===== src/rtl/rr_hold_arbiter.sv =====
// rr_hold_arbiter: round-robin arbiter with multi-cycle grant hold, explicit release and hold-timeout watchdog
module rr_hold_arbiter #(
    parameter int NUM_PORTS = 4,
    parameter int MAX_HOLD  = 8,
    localparam int IDW = (NUM_PORTS > 2) ? $clog2(NUM_PORTS) : 1,
    localparam int CW  = $clog2(MAX_HOLD + 1)
) (
    input  logic                 clk,
    input  logic                 reset,
    input  logic [NUM_PORTS-1:0] req_i,
    input  logic [NUM_PORTS-1:0] release_i,
    output logic [NUM_PORTS-1:0] gnt_o,
    output logic [IDW-1:0]       gnt_id_o,
    output logic                 gnt_valid_o,
    output logic                 timeout_o
);
    typedef enum logic {S_IDLE, S_GRANT} state_t;

    localparam logic [IDW:0]  NP   = (IDW + 1)'(NUM_PORTS);
    localparam logic [CW-1:0] MAXC = CW'(MAX_HOLD);

    state_t               r_state, w_state_nxt;
    logic [IDW-1:0]       r_ptr, w_ptr_nxt, r_id, w_id_nxt;
    logic [CW-1:0]        r_cnt, w_cnt_nxt;
    logic [NUM_PORTS-1:0] r_gnt, w_gnt_nxt;
    logic                 r_valid, w_valid_nxt, r_to, w_to_nxt;
    logic [2*NUM_PORTS-1:0] w_req2;
    logic [NUM_PORTS-1:0] w_rot;
    logic [IDW-1:0]       w_off, w_win;
    logic [IDW:0]         w_sum, w_inc;
    logic                 w_found, w_rel, w_drop, w_full, w_end;

    // Requests rotated so that bit 0 is the port at the fairness pointer
    assign w_req2  = {req_i, req_i};
    assign w_rot   = w_req2[r_ptr +: NUM_PORTS];
    assign w_found = |w_rot;

    // Lowest set bit of the rotated vector is the winner's distance from the pointer
    always_comb begin
        w_off = '0;
        for (int k = NUM_PORTS - 1; k >= 0; k--)
            if (w_rot[k]) w_off = IDW'(k);
    end

    assign w_sum = {1'b0, r_ptr} + {1'b0, w_off};
    assign w_win = (w_sum >= NP) ? IDW'(w_sum - NP) : IDW'(w_sum);
    assign w_inc = {1'b0, r_id} + (IDW + 1)'(1);

    assign w_rel  = release_i[r_id];
    assign w_drop = ~req_i[r_id];
    assign w_full = (r_cnt == MAXC);
    assign w_end  = w_rel | w_drop | w_full;

    // Next state: arbitrate when idle, drop back to idle when the grant ends
    assign w_state_nxt = (r_state == S_IDLE) ? (w_found ? S_GRANT : S_IDLE)
                                             : (w_end ? S_IDLE : S_GRANT);

    // Next registered outputs, pointer and hold counter
    always_comb begin
        w_gnt_nxt   = '0;
        w_valid_nxt = 1'b0;
        w_to_nxt    = 1'b0;
        w_id_nxt    = r_id;
        w_ptr_nxt   = r_ptr;
        w_cnt_nxt   = '0;
        if (r_state == S_IDLE) begin
            if (w_found) begin
                w_gnt_nxt   = NUM_PORTS'(1) << w_win;
                w_valid_nxt = 1'b1;
                w_id_nxt    = w_win;
                w_cnt_nxt   = CW'(1);
            end
        end else if (w_end) begin
            w_ptr_nxt = (w_inc == NP) ? '0 : w_inc[IDW-1:0];
            w_to_nxt  = w_full & ~w_rel & ~w_drop;
        end else begin
            w_gnt_nxt   = r_gnt;
            w_valid_nxt = 1'b1;
            w_cnt_nxt   = w_full ? r_cnt : r_cnt + CW'(1);
        end
    end

    // State and output registers, cleared asynchronously
    always_ff @(posedge clk or posedge reset) begin
        if (reset) begin
            r_state <= S_IDLE;
            r_ptr   <= '0;
            r_id    <= '0;
            r_cnt   <= '0;
            r_gnt   <= '0;
            r_valid <= 1'b0;
            r_to    <= 1'b0;
        end else begin
            r_state <= w_state_nxt;
            r_ptr   <= w_ptr_nxt;
            r_id    <= w_id_nxt;
            r_cnt   <= w_cnt_nxt;
            r_gnt   <= w_gnt_nxt;
            r_valid <= w_valid_nxt;
            r_to    <= w_to_nxt;
        end
    end

    assign gnt_o       = r_gnt;
    assign gnt_id_o    = r_id;
    assign gnt_valid_o = r_valid;
    assign timeout_o   = r_to;
endmodule


===== config.mk =====
export PLATFORM = ihp-sg13g2
export DESIGN_NAME = rr_hold_arbiter
export DESIGN_NICKNAME = d
export VERILOG_FILES = /design/src/rtl/rr_hold_arbiter.sv
export SDC_FILE = /design/constraint.sdc
export NUM_CORES = 1
export LEC_CHECK = 0
export ABC_AREA = 1
export BUFFER_PORTS_ARGS = -buffer_cell sg13g2_buf_2
export CAP_MARGIN = 20
export CORE_AREA = 30 30 93 96
export DETAILED_ROUTE_END_ITERATION = 8
export DIE_AREA = 0 0 123 126
export PLACE_DENSITY = 0.67
export SYNTH_ARGS = -nofsm -noshare
export SYNTH_HDL_FRONTEND = slang
export SYNTH_SLANG_ARGS = --single-unit

===== constraint.sdc =====
create_clock -name clk -period 1 [get_ports clk]
set_input_delay 0.05 -clock clk [delete_from_list [all_inputs] [get_ports clk]]
set_output_delay 0.05 -clock clk [all_outputs]
set_load 0.02 [all_outputs]

==> results.py, run 1 <==
metrics = {
    "sta": {
        "finalSetupViolCount": 8,
        "relSlewSlack_pct": 92.0,
        "timing_worst_slew_pin_value_ns": 0.201,
        "finClkSkew_ns": 0.000326,
        "drv_fanout": 0,
        "report.final.slew_viol_count": 0,
        "fin_crit_ns": 1.11,
        "worst_slack_ns": -0.113,
        "max_clock_freq_mhz": 898,
        "tns_ns": -0.565,
        "rsz0062_at_grt": "yes",
        "final-hold-violation-count": 0,
        "min_period_over_period_pct": 111,
    },
    "worst_setup_path": {
        "crit_path_cell_trace": "inv_8, nand2_2, nand2_1, nand2_1, nand2_2, nor2_2, nand2_2, nand2_2, nand2_2, nand2_2, nand2_2, nand2_2, nand2_2",
        "worst_r2r_path_cells": 13,
        "critPathLaunchType": "register",
        "path_depth": 13,
        "slowest_stage": "dfrbpq_2",
        "cp_top_family": "simple AND/OR/NAND/NOR gates",
        "path_max_fanout": 6,
        "crit_path_end_kind": "register",
        "required_time_of_the_worst_setup_path_ns": 1.07,
        "reg2reg_to": "gnt_o[2]",
        "timing_worst_setup_path_type": "register to register",
        "critical-path-max-stage-delay_ns": 0.27,
        "regToRegStartpoint": "r_ptr[0]",
        "reg2reg_setup_slack_ns": -0.11,
        "worst-path-buf-inv": 1,
        "cp.arrival_ns": 1.18,
        "cpMostUsedCell": "nand2_2",
    },
    "hold_path": {
        "hp-class": "primary input to async pin",
    },
    "clocking": {
        "cts_buffers": 3,
        "holdBufCountCts": 0,
        "clk-insertion-delay-late_ns": 0.17,
        "clock_tree_from_tritoncts": "built",
        "clk_transition_reported_paths_ns": 0.07,
        "cts.htree.levels": 1,
        "cts_root_buf": "buf_2",
        "max-clock-path-buffers": 2,
        "cts.sinks": 14,
    },
    "yosys": {
        "ys_ff_latch": 14,
        "syn_nets": 134,
        "synth-warning-count": 1,
        "yosysSeqAreaShare_pct": 40.9,
        "post_synth_and_or_nand_nor_area_fraction_pct": 44.5,
        "main_combinational_cell_family_by_area_after_synthesis": "simple AND/OR/NAND/NOR gates",
        "post_synth_num_cell_types": 17,
        "yosys-mux-area-fraction_pct": 0,
        "synth_xor_xnor_area_share_pct": 1.73,
        "complex_gate_fraction_of_the_synthesized_area_pct": 3.03,
        "synth.avg_cell_area_um2": 13.5,
        "synth_area_um2": 1680,
        "syn_inst": 124,
    },
    "detailed_routing": {
        "route.detailed.vias_per_inst": 5.43,
        "route.vias.total": 879,
        "drc_errors": 0,
        "ant_nets": 0,
        "detailedRoute.firstPassIterationCount": 4,
        "avgRoutedWirePerCell_um": 19.8,
        "routed_wl_um": 3200,
        "detail_route.iter0.violations": 53,
    },
    "grt": {
        "antenna_found_initial": 0,
        "global_route_wire_length_before_repair_um": 4850,
        "overflow": 0,
        "grt_max_degree": 9,
        "first_global_vias": 811,
        "track_usage_pct": 2.74,
    },
    "cells_and_area": {
        "design.final.nets": 173,
        "area_growth_syn_to_layout_pct": 23.4,
        "post_layout_util_pct": 51.6,
        "fill_cells": 249,
        "post-route-cell-area_um2": 2070,
        "antenna_cells": 0,
        "cell_count_final_fillers_out": 162,
        "fraction_of_layout_instances_using_a_drive_strength_above_1_pct": 44.4,
    },
    "power": {
        "cellLeakagePower_uw": 0.132,
        "power.share.clock_pct": 6.4,
        "sequentialPowerShare_pct": 39.8,
        "p_sw_share_pct": 40.4,
        "power.ir.vdd_worst_v": 0.0177,
        "power_density_nw_per_um2": 1360,
        "combPwrFrac_pct": 53.8,
        "switchingPower_uw": 1140,
        "internal_power_uw": 1670,
    },
    "place": {
        "gp_congestion": 0.471,
        "pre_cts_ws_ns": -0.0767,
        "dpl.hpwl_um": 2580,
        "placed_area_um2": 1920,
        "dp.cells": 155,
        "count_of_input_and_output_buffers": 17,
    },
    "die": {
        "rows": 17,
        "core_area_um2": 4010,
        "tap_cells": 0,
        "initial_utilization_pct": 41.8,
        "die_w_um": 123,
        "design.portCount": 18,
        "die_area_um2": 15500,
        "die_h_um": 126,
    },
    "status": {
        "status": "finished with violations",
        "failed_checks": "negative setup slack",
    },
    "job": {
        "drv.max_cap_violation_count": 0,
    },
}
## cell type report
cell class	count	area, µm²	area share (%)
Multi-Input combinational cell	95	916	44.3
Sequential cell	14	689	33.3
Timing Repair Buffer	35	305	14.7
Inverter	14	123	5.96
Clock buffer	4	34.5	1.67
## Yosys cell counts, drive strengths merged
| library cell | n | share of area, % |
|---|---|---|
| a21oi | 2 | 1.4 |
| xnor2 | 2 | 1.7 |
| buf | 1 | 2.7 |
| nand4 | 5 | 3.2 |
| nor3 | 3 | 1.6 |
| nand3 | 10 | 5.4 |
| inv | 14 | 7.1 |
| dfrbpq | 14 | 41 |
| o21ai | 3 | 1.6 |
| nor2 | 11 | 5.2 |
| nand2 | 59 | 29 |
## how the worst max path moves through the flow
stage	from	endpoint	slack (ns)
4_1_cts	r_ptr[0]	gnt_id_o[1]	-0.08
6_report	r_ptr[0]	gnt_o[2]	-0.11
2_1_floorplan	r_ptr[1]	gnt_id_o[1]	0.01
5_1_grt	r_ptr[0]	gnt_o[2]	-0.19
3_5_place_dp	r_ptr[0]	gnt_o[2]	-0.08
3_3_place_gp	r_ptr[0]	gnt_id_o[1]	-0.05
## routing by layer
layer   wire length (µm)  global-route usage, %  part of all wire, %  vias to the layer above
Metal2              2080                   8.34                   65                      386
Metal1                 -                      -                    -                      476
Metal4                55                      0                  1.7                        0
Metal5                 0                      0                    0                        -
Metal3              1070                   3.29                   33                       17
## flip-flops by register name, indices dropped and copies added (netlist names)
name and cells:
r_ptr 2, r_state 1, gnt_id_o 2, gnt_o 4, timeout_o 1, r_cnt 4
## repair_timing
item | CTS | global route
resized for setup | 8 | 17
setup buffers | 3 | 0
endpoints found under the setup margin | 9 | 12
pin swaps | 9 | 15
## layout by cell type (no fill, tap or decap), drive strengths merged
cell and instances:
nand2 59, buf 39, dfrbpq 14, inv 14, nor2 11, nand3 10
nand4 5, o21ai 3, nor3 3, xnor2 2, a21oi 2
## cells by family (layout without fill, tap and decap cells)
logic type	after synthesis	count (layout)
AOI/OAI and AO/OA	5	5
xor gates and xnor gates	2	2
buffers and inverters	15	53
DFF	14	14
and+or+nand+nor	88	88
## power by group through the flow
stage          sequential, µW  clock, µW  combinational, µW
3_3_place_gp             1130          0               1260
4_1_cts                  1110        186               1400
5_1_grt                  1130        206               1670
3_5_place_dp             1140          0               1280
6_report                 1120        179               1510
2_1_floorplan            1180          0                905
## through the flow
| stage | hold slack, ns | power (µW) |
|---|---|---|
| after floorplan | 0.242 | 2080 |
| after global placement | 0.285 | 2400 |
| after detailed placement | 0.285 | 2420 |
| after CTS | 0.225 | 2700 |
| after global routing | 0.225 | 3000 |
| final | 0.238 | 2810 |
Note: power is estimated with default switching activity, not from simulation.
==> run 2: changes to the inputs <==
Settings changed: PLACE_DENSITY 0.67 to 0.7.
Clock period 1 ns to 1.03 ns, I/O delays scaled along.
==> run 2 against run 1 <==
  * The flow still finishes with violations (negative setup slack)
  * Die area unchanged
  * First-iteration DRC count decreased by 25%
  * Worst setup slack improved by 0.021 ns
  * Non-clock buffer count increased by 2
  * Clock power decreased by 2%
  * Worst hold slack got worse by 0.084 ns
  * Sequential power about the same
  * Final cell count increased by 1.2%
  * Register-to-register slack improved by 0.02 ns
  * Total power decreased by 0.80%
  * Sequential cell count unchanged
  * Combinational power about the same
  * Largest power group unchanged
  * Highest routed layer unchanged
==> results.py, run 2 (same netlist as run 1, synthesis figures left out) <==
metrics = {
    "worst_setup_path": {
        "crit_path_end_kind": "register",
        "cp.arrival_ns": 1.18,
        "timing_worst_setup_path_type": "register to register",
        "critPathLaunchType": "register",
        "slowest_stage": "dfrbpq_2",
        "path_max_fanout": 6,
        "required_time_of_the_worst_setup_path_ns": 1.09,
        "crit_path_cell_trace": "inv_8, nand2_2, nand2_2, nand2_2, nand2_2, inv_1, nand2_2, nand3_1, buf_4, buf_1, nand4_1, nand2_1",
        "reg2reg_to": "gnt_o[3]",
        "reg2reg_setup_slack_ns": -0.09,
        "worst_r2r_path_cells": 12,
        "regToRegStartpoint": "r_ptr[0]",
        "critical-path-max-stage-delay_ns": 0.27,
        "cpMostUsedCell": "nand2_2",
    },
    "sta": {
        "max_clock_freq_mhz": 891,
        "final-hold-violation-count": 0,
        "finalSetupViolCount": 8,
        "report.final.slew_viol_count": 0,
        "worst_slack_ns": -0.0919,
        "drv_fanout": 0,
        "timing_worst_slew_pin_value_ns": 0.168,
        "relSlewSlack_pct": 93.3,
        "final.hold.worst_slack_ns": 0.154,
        "finClkSkew_ns": 0.00456,
        "rsz0062_at_grt": "yes",
        "min_period_over_period_pct": 109,
        "fin_crit_ns": 1.12,
    },
    "detailed_routing": {
        "detail_route.iter0.violations": 40,
        "ant_nets": 0,
        "drc_errors": 0,
        "wl_metal2_um": 1760,
        "detailedRoute.firstPassIterationCount": 4,
        "routed_wl_um": 3320,
        "avgRoutedWirePerCell_um": 20.3,
        "wl_metal4_um": 63,
        "route.vias.total": 882,
        "route.detailed.vias_per_inst": 5.38,
        "metal3WireLength_um": 1500,
    },
    "hold_path": {
        "hp-class": "primary input to async pin",
    },
    "power": {
        "internal_power_uw": 1670,
        "p_sw_share_pct": 40.2,
        "total_power_uw": 2790,
        "power_density_nw_per_um2": 1330,
        "power.share.clock_pct": 6.3,
        "combPwrFrac_pct": 54.5,
        "power.ir.vdd_worst_v": 0.0247,
        "switchingPower_uw": 1120,
        "sequentialPowerShare_pct": 39.2,
        "cellLeakagePower_uw": 0.130,
    },
    "die": {
        "rows": 17,
        "initial_utilization_pct": 41.8,
        "die_w_um": 123,
        "die_h_um": 126,
        "tap_cells": 0,
        "die_area_um2": 15500,
        "design.portCount": 18,
        "core_area_um2": 4010,
    },
    "grt": {
        "antenna_found_initial": 0,
        "first_global_vias": 901,
        "global_route_wire_length_before_repair_um": 5150,
        "track_usage_pct": 2.87,
        "overflow": 0,
        "grt_max_degree": 9,
    },
    "cells_and_area": {
        "area_growth_syn_to_layout_pct": 25.1,
        "fraction_of_layout_instances_using_a_drive_strength_above_1_pct": 45.7,
        "antenna_cells": 0,
        "post-route-cell-area_um2": 2100,
        "layout_commonest_cell": "nand2_2",
        "cell_count_final_fillers_out": 164,
        "fill_cells": 238,
        "design.final.nets": 175,
        "final_cell_mix": "nand2_2 (35), nand2_1 (24), buf_2 (23)",
        "post_layout_util_pct": 52.3,
    },
    "clocking": {
        "holdBufCountCts": 0,
        "clock_tree_from_tritoncts": "built",
        "cts_root_buf": "buf_2",
        "max-clock-path-buffers": 2,
        "cts.sinks": 14,
        "cts.htree.levels": 1,
        "cts_buffers": 3,
        "clk-insertion-delay-late_ns": 0.17,
        "clk_transition_reported_paths_ns": 0.07,
    },
    "place": {
        "count_of_input_and_output_buffers": 17,
        "dpl.hpwl_um": 2630,
        "dp.cells": 156,
        "placed_area_um2": 1920,
        "gp_congestion": 0.525,
    },
    "status": {
        "failed_checks": "negative setup slack",
        "status": "finished with violations",
    },
    "job": {
        "drv.max_cap_violation_count": 0,
    },
}
[run 2: cell types whose count changed in the layout (fill, tap and decap cells not counted)]
cell      delta
a21oi_1      -1
a21oi_2      +1
buf_2        +1
buf_4        +1
dfrbpq_1     -1
dfrbpq_2     +1
inv_1        +1
inv_2        -1
nand2_1      -1
nand2_2      +1
nor2_1       +1
nor2_2       -1
[run 2: critical path, delay by kind of cell, from the launching register on]
family,cells,cell delay (ns)
buf+inv,4,0.28
simple gates,8,0.47
flops,1,0.27
[run 2: stage by stage]
| stage | TNS [ns] | setup slack (ns) |
|---|---|---|
| 2_1_floorplan | 0 | 0.0158 |
| 3_3_place_gp | -0.0672 | -0.0268 |
| 3_5_place_dp | -0.206 | -0.0683 |
| 4_1_cts | -0.312 | -0.0635 |
| 5_1_grt | -1.11 | -0.170 |
| 6_report | -0.468 | -0.0919 |
[run 2: metal layers]
| layer | vias to the layer above | track usage [%] | share of wire [%] |
|---|---|---|---|
| Metal5 | - | 0 | 0 |
| Metal4 | 0 | 0 | 1.9 |
| Metal3 | 14 | 5.09 | 45 |
| Metal2 | 388 | 6.54 | 53 |
| Metal1 | 480 | - | - |
[run 2: cell type report]
type	instances	area (µm²)	area share [%]
inverters	14	122	5.80
repair buffers	37	328	15.7
multi-input cells	95	922	43.9
clock buffers	4	34.5	1.64
flip-flops and latches	14	691	33.0
[run 2: power by group through the flow]
stage	clock network, µW	logic [µW]	registers, µW
3_5_place_dp	0	1270	1100
4_1_cts	180	1310	1090
5_1_grt	202	1690	1100
3_3_place_gp	0	1250	1090
6_report	175	1520	1090
2_1_floorplan	0	877	1140
[run 2: how the worst max path moves through the flow]
stage | startpoint | slack (ns) | endpoint | cells after the start
after floorplan | gnt_id_o[0] | 0.02 | r_cnt[0] | 8
after global placement | r_ptr[0] | -0.03 | gnt_o[2] | 13
after detailed placement | r_ptr[0] | -0.07 | gnt_o[2] | 13
after CTS | r_ptr[0] | -0.06 | gnt_o[2] | 13
after global routing | r_ptr[0] | -0.17 | gnt_o[3] | 11
final | r_ptr[0] | -0.09 | gnt_o[3] | 12
[run 2: repair_timing]
action	4_1_cts	5_1_grt
setup endpoints to repair	8	12
gates resized for setup	4	24
setup buffers	0	4
pin swaps	3	14
==> run 3: changes to the inputs <==
Settings changed: BUFFER_PORTS_ARGS -buffer_cell sg13g2_buf_2 to default, DONT_BUFFER_PORTS from default to 1, PLACE_DENSITY 0.7 to 0.65.
==> run 3 against run 2 <==
  * The flow still finishes with violations (negative setup slack)
  * Sequential power barely moved
  * Routed wire length fell by 7.6%
  * Sequential cell count did not move
  * Worst setup slack got worse by 0.0059 ns
  * Clock skew fell by 0.0027 ns
  * Clock power fell by 3%
  * Global-route usage fell by 0.13 points
  * Critical endpoint is now gnt_o[2]
  * Highest routed layer unchanged
==> results.py, run 3 (same netlist as run 1, synthesis figures left out) <==
metrics = {
    "status": {
        "status": "finished with violations",
        "failed_checks": "negative setup slack",
    },
    "detailed_routing": {
        "detailedRoute.firstPassIterationCount": 4,
        "ant_nets": 0,
        "routed_wl_um": 3070,
        "route.vias.total": 793,
        "drc_errors": 0,
        "avgRoutedWirePerCell_um": 20.6,
        "route.detailed.vias_per_inst": 5.32,
        "detail_route.iter0.violations": 40,
    },
    "die": {
        "tap_cells": 0,
        "design.portCount": 18,
        "rows": 17,
        "die_area_um2": 15500,
        "core_area_um2": 4010,
        "initial_utilization_pct": 41.8,
        "die_h_um": 126,
        "die_w_um": 123,
    },
    "place": {
        "count_of_input_and_output_buffers": 0,
        "placed_area_um2": 1770,
        "dpl.hpwl_um": 2430,
        "gp_congestion": 0.479,
    },
    "sta": {
        "timing_worst_slew_pin_value_ns": 0.180,
        "fin_crit_ns": 1.13,
        "max_clock_freq_mhz": 887,
        "final.hold.worst_slack_ns": 0.0909,
        "final-hold-violation-count": 0,
        "relSlewSlack_pct": 92.8,
        "drv_fanout": 0,
        "finalSetupViolCount": 8,
        "report.final.slew_viol_count": 0,
        "finClkSkew_ns": 0.00190,
        "worst_slack_ns": -0.0978,
        "min_period_over_period_pct": 109,
        "rsz0062_at_grt": "yes",
    },
    "power": {
        "power_density_nw_per_um2": 1390,
        "power.ir.vdd_worst_v": 0.00691,
        "cellLeakagePower_uw": 0.137,
    },
    "job": {
        "drv.max_cap_violation_count": 0,
    },
    "cells_and_area": {
        "fill_cells": 253,
        "antenna_cells": 0,
        "final_cell_mix": "nand2_1 (30), nand2_2 (29), buf_1 (19)",
        "design.final.nets": 160,
        "area_growth_syn_to_layout_pct": 16.2,
        "post-route-cell-area_um2": 1950,
        "layout_commonest_cell": "nand2_1",
        "fraction_of_layout_instances_using_a_drive_strength_above_1_pct": 31.5,
    },
    "grt": {
        "track_usage_pct": 2.74,
        "antenna_found_initial": 0,
        "overflow": 0,
        "global_route_wire_length_before_repair_um": 4830,
        "grt_max_degree": 9,
        "first_global_vias": 798,
    },
    "worst_setup_path": {
        "crit_path_cell_trace": "inv_8, nand2_2, nand3_1, nand2_2, nand2_2, nand2_2, nand2_1, nor2_2, nand2_1, nand2_2, nand2_1, nand2_1",
        "critical-path-max-stage-delay_ns": 0.27,
        "required_time_of_the_worst_setup_path_ns": 1.09,
        "timing_worst_setup_path_type": "register to register",
        "path_max_fanout": 6,
        "crit_path_end_kind": "register",
        "reg2reg_setup_slack_ns": -0.1,
        "slowest_stage": "dfrbpq_2",
        "critPathLaunchType": "register",
        "cp.arrival_ns": 1.19,
        "cpMostUsedCell": "nand2_2",
    },
    "clocking": {
        "cts_root_buf": "buf_2",
        "cts_buffers": 3,
        "clk-insertion-delay-late_ns": 0.17,
        "max-clock-path-buffers": 2,
        "clock_tree_from_tritoncts": "built",
        "cts.htree.levels": 1,
        "clk_transition_reported_paths_ns": 0.07,
        "holdBufCountCts": 0,
        "cts.sinks": 14,
    },
    "hold_path": {
        "hp-class": "primary input to async pin",
    },
}
==> run 3: cell count changes in the layout (fill, tap and decap cells not counted), sizes merged <==
cell / delta
buf: -15
==> run 3: power by group <==
| group | total (µW) | switching (µW) | internal [µW] |
|---|---|---|---|
| registers | 1110 | 138 | 977 |
| clock network | 169 | 99.6 | 69.3 |
| logic | 1430 | 830 | 598 |
==> run 3: timing repair <==
action                                  4_1_cts  5_1_grt
pin swaps                                     9       12
endpoints found under the setup margin        8       12
resized for setup                             9       11
setup buffers                                 1        5
==> run 3: metal layers <==
metal   global-route usage [%]  up-vias  routed length (µm)
Metal5                       0        -                   0
Metal3                    3.56       10                 969
Metal1                       -      451                   -
Metal4                       0        0                  52
Metal2                    7.98      332                2050
==> run 3: area by class of cell <==
| class | instances | area [µm²] | share of cell area, % |
|---|---|---|---|
| clock buffer | 4 | 34.5 | 1.77 |
| inverter | 14 | 122 | 6.24 |
| multi-input combinational | 95 | 889 | 45.6 |
| sequential | 14 | 688 | 35.3 |
| timing repair buffer | 22 | 216 | 11.1 |
==> run 3: per-stage QoR <==
| stage | TNS [ns] | power [µW] | worst slack (ns) | std cells | util, % |
|---|---|---|---|---|---|
| 4_1_cts | -0.292 | 2530 | -0.0468 | 144 | 46.0 |
| 5_1_grt | -1.54 | 2920 | -0.177 | 149 | 48.6 |
| 3_3_place_gp | -0.116 | 2260 | -0.0254 | 139 | 44.1 |
| 3_5_place_dp | -0.282 | 2280 | -0.0449 | 139 | 44.1 |
| 6_report | -0.573 | 2710 | -0.0978 | 149 | 48.6 |
| 2_1_floorplan | 0 | 2020 | 0.0158 | 124 | - |
==> run 3: final timing paths <==
kind	from	endpoint	cells past startpoint
setup / recovery	r_ptr[0]	gnt_o[2]	12
hold / removal	reset	gnt_o[2]	1
setup reg to reg	r_ptr[0]	gnt_o[2]	12
hold reg to reg	r_cnt[0]	r_cnt[0]	1
max in group asynchronous	reset	gnt_id_o[0]	2
min in group clk	req_i[3]	timeout_o	5
==> run 3: critical path, delay by kind of cell, from the launching register on <==
family	cells	cell delay, ns
and+or+nand+nor	11	0.70
DFF	1	0.27
buffers and inverters	1	0.05
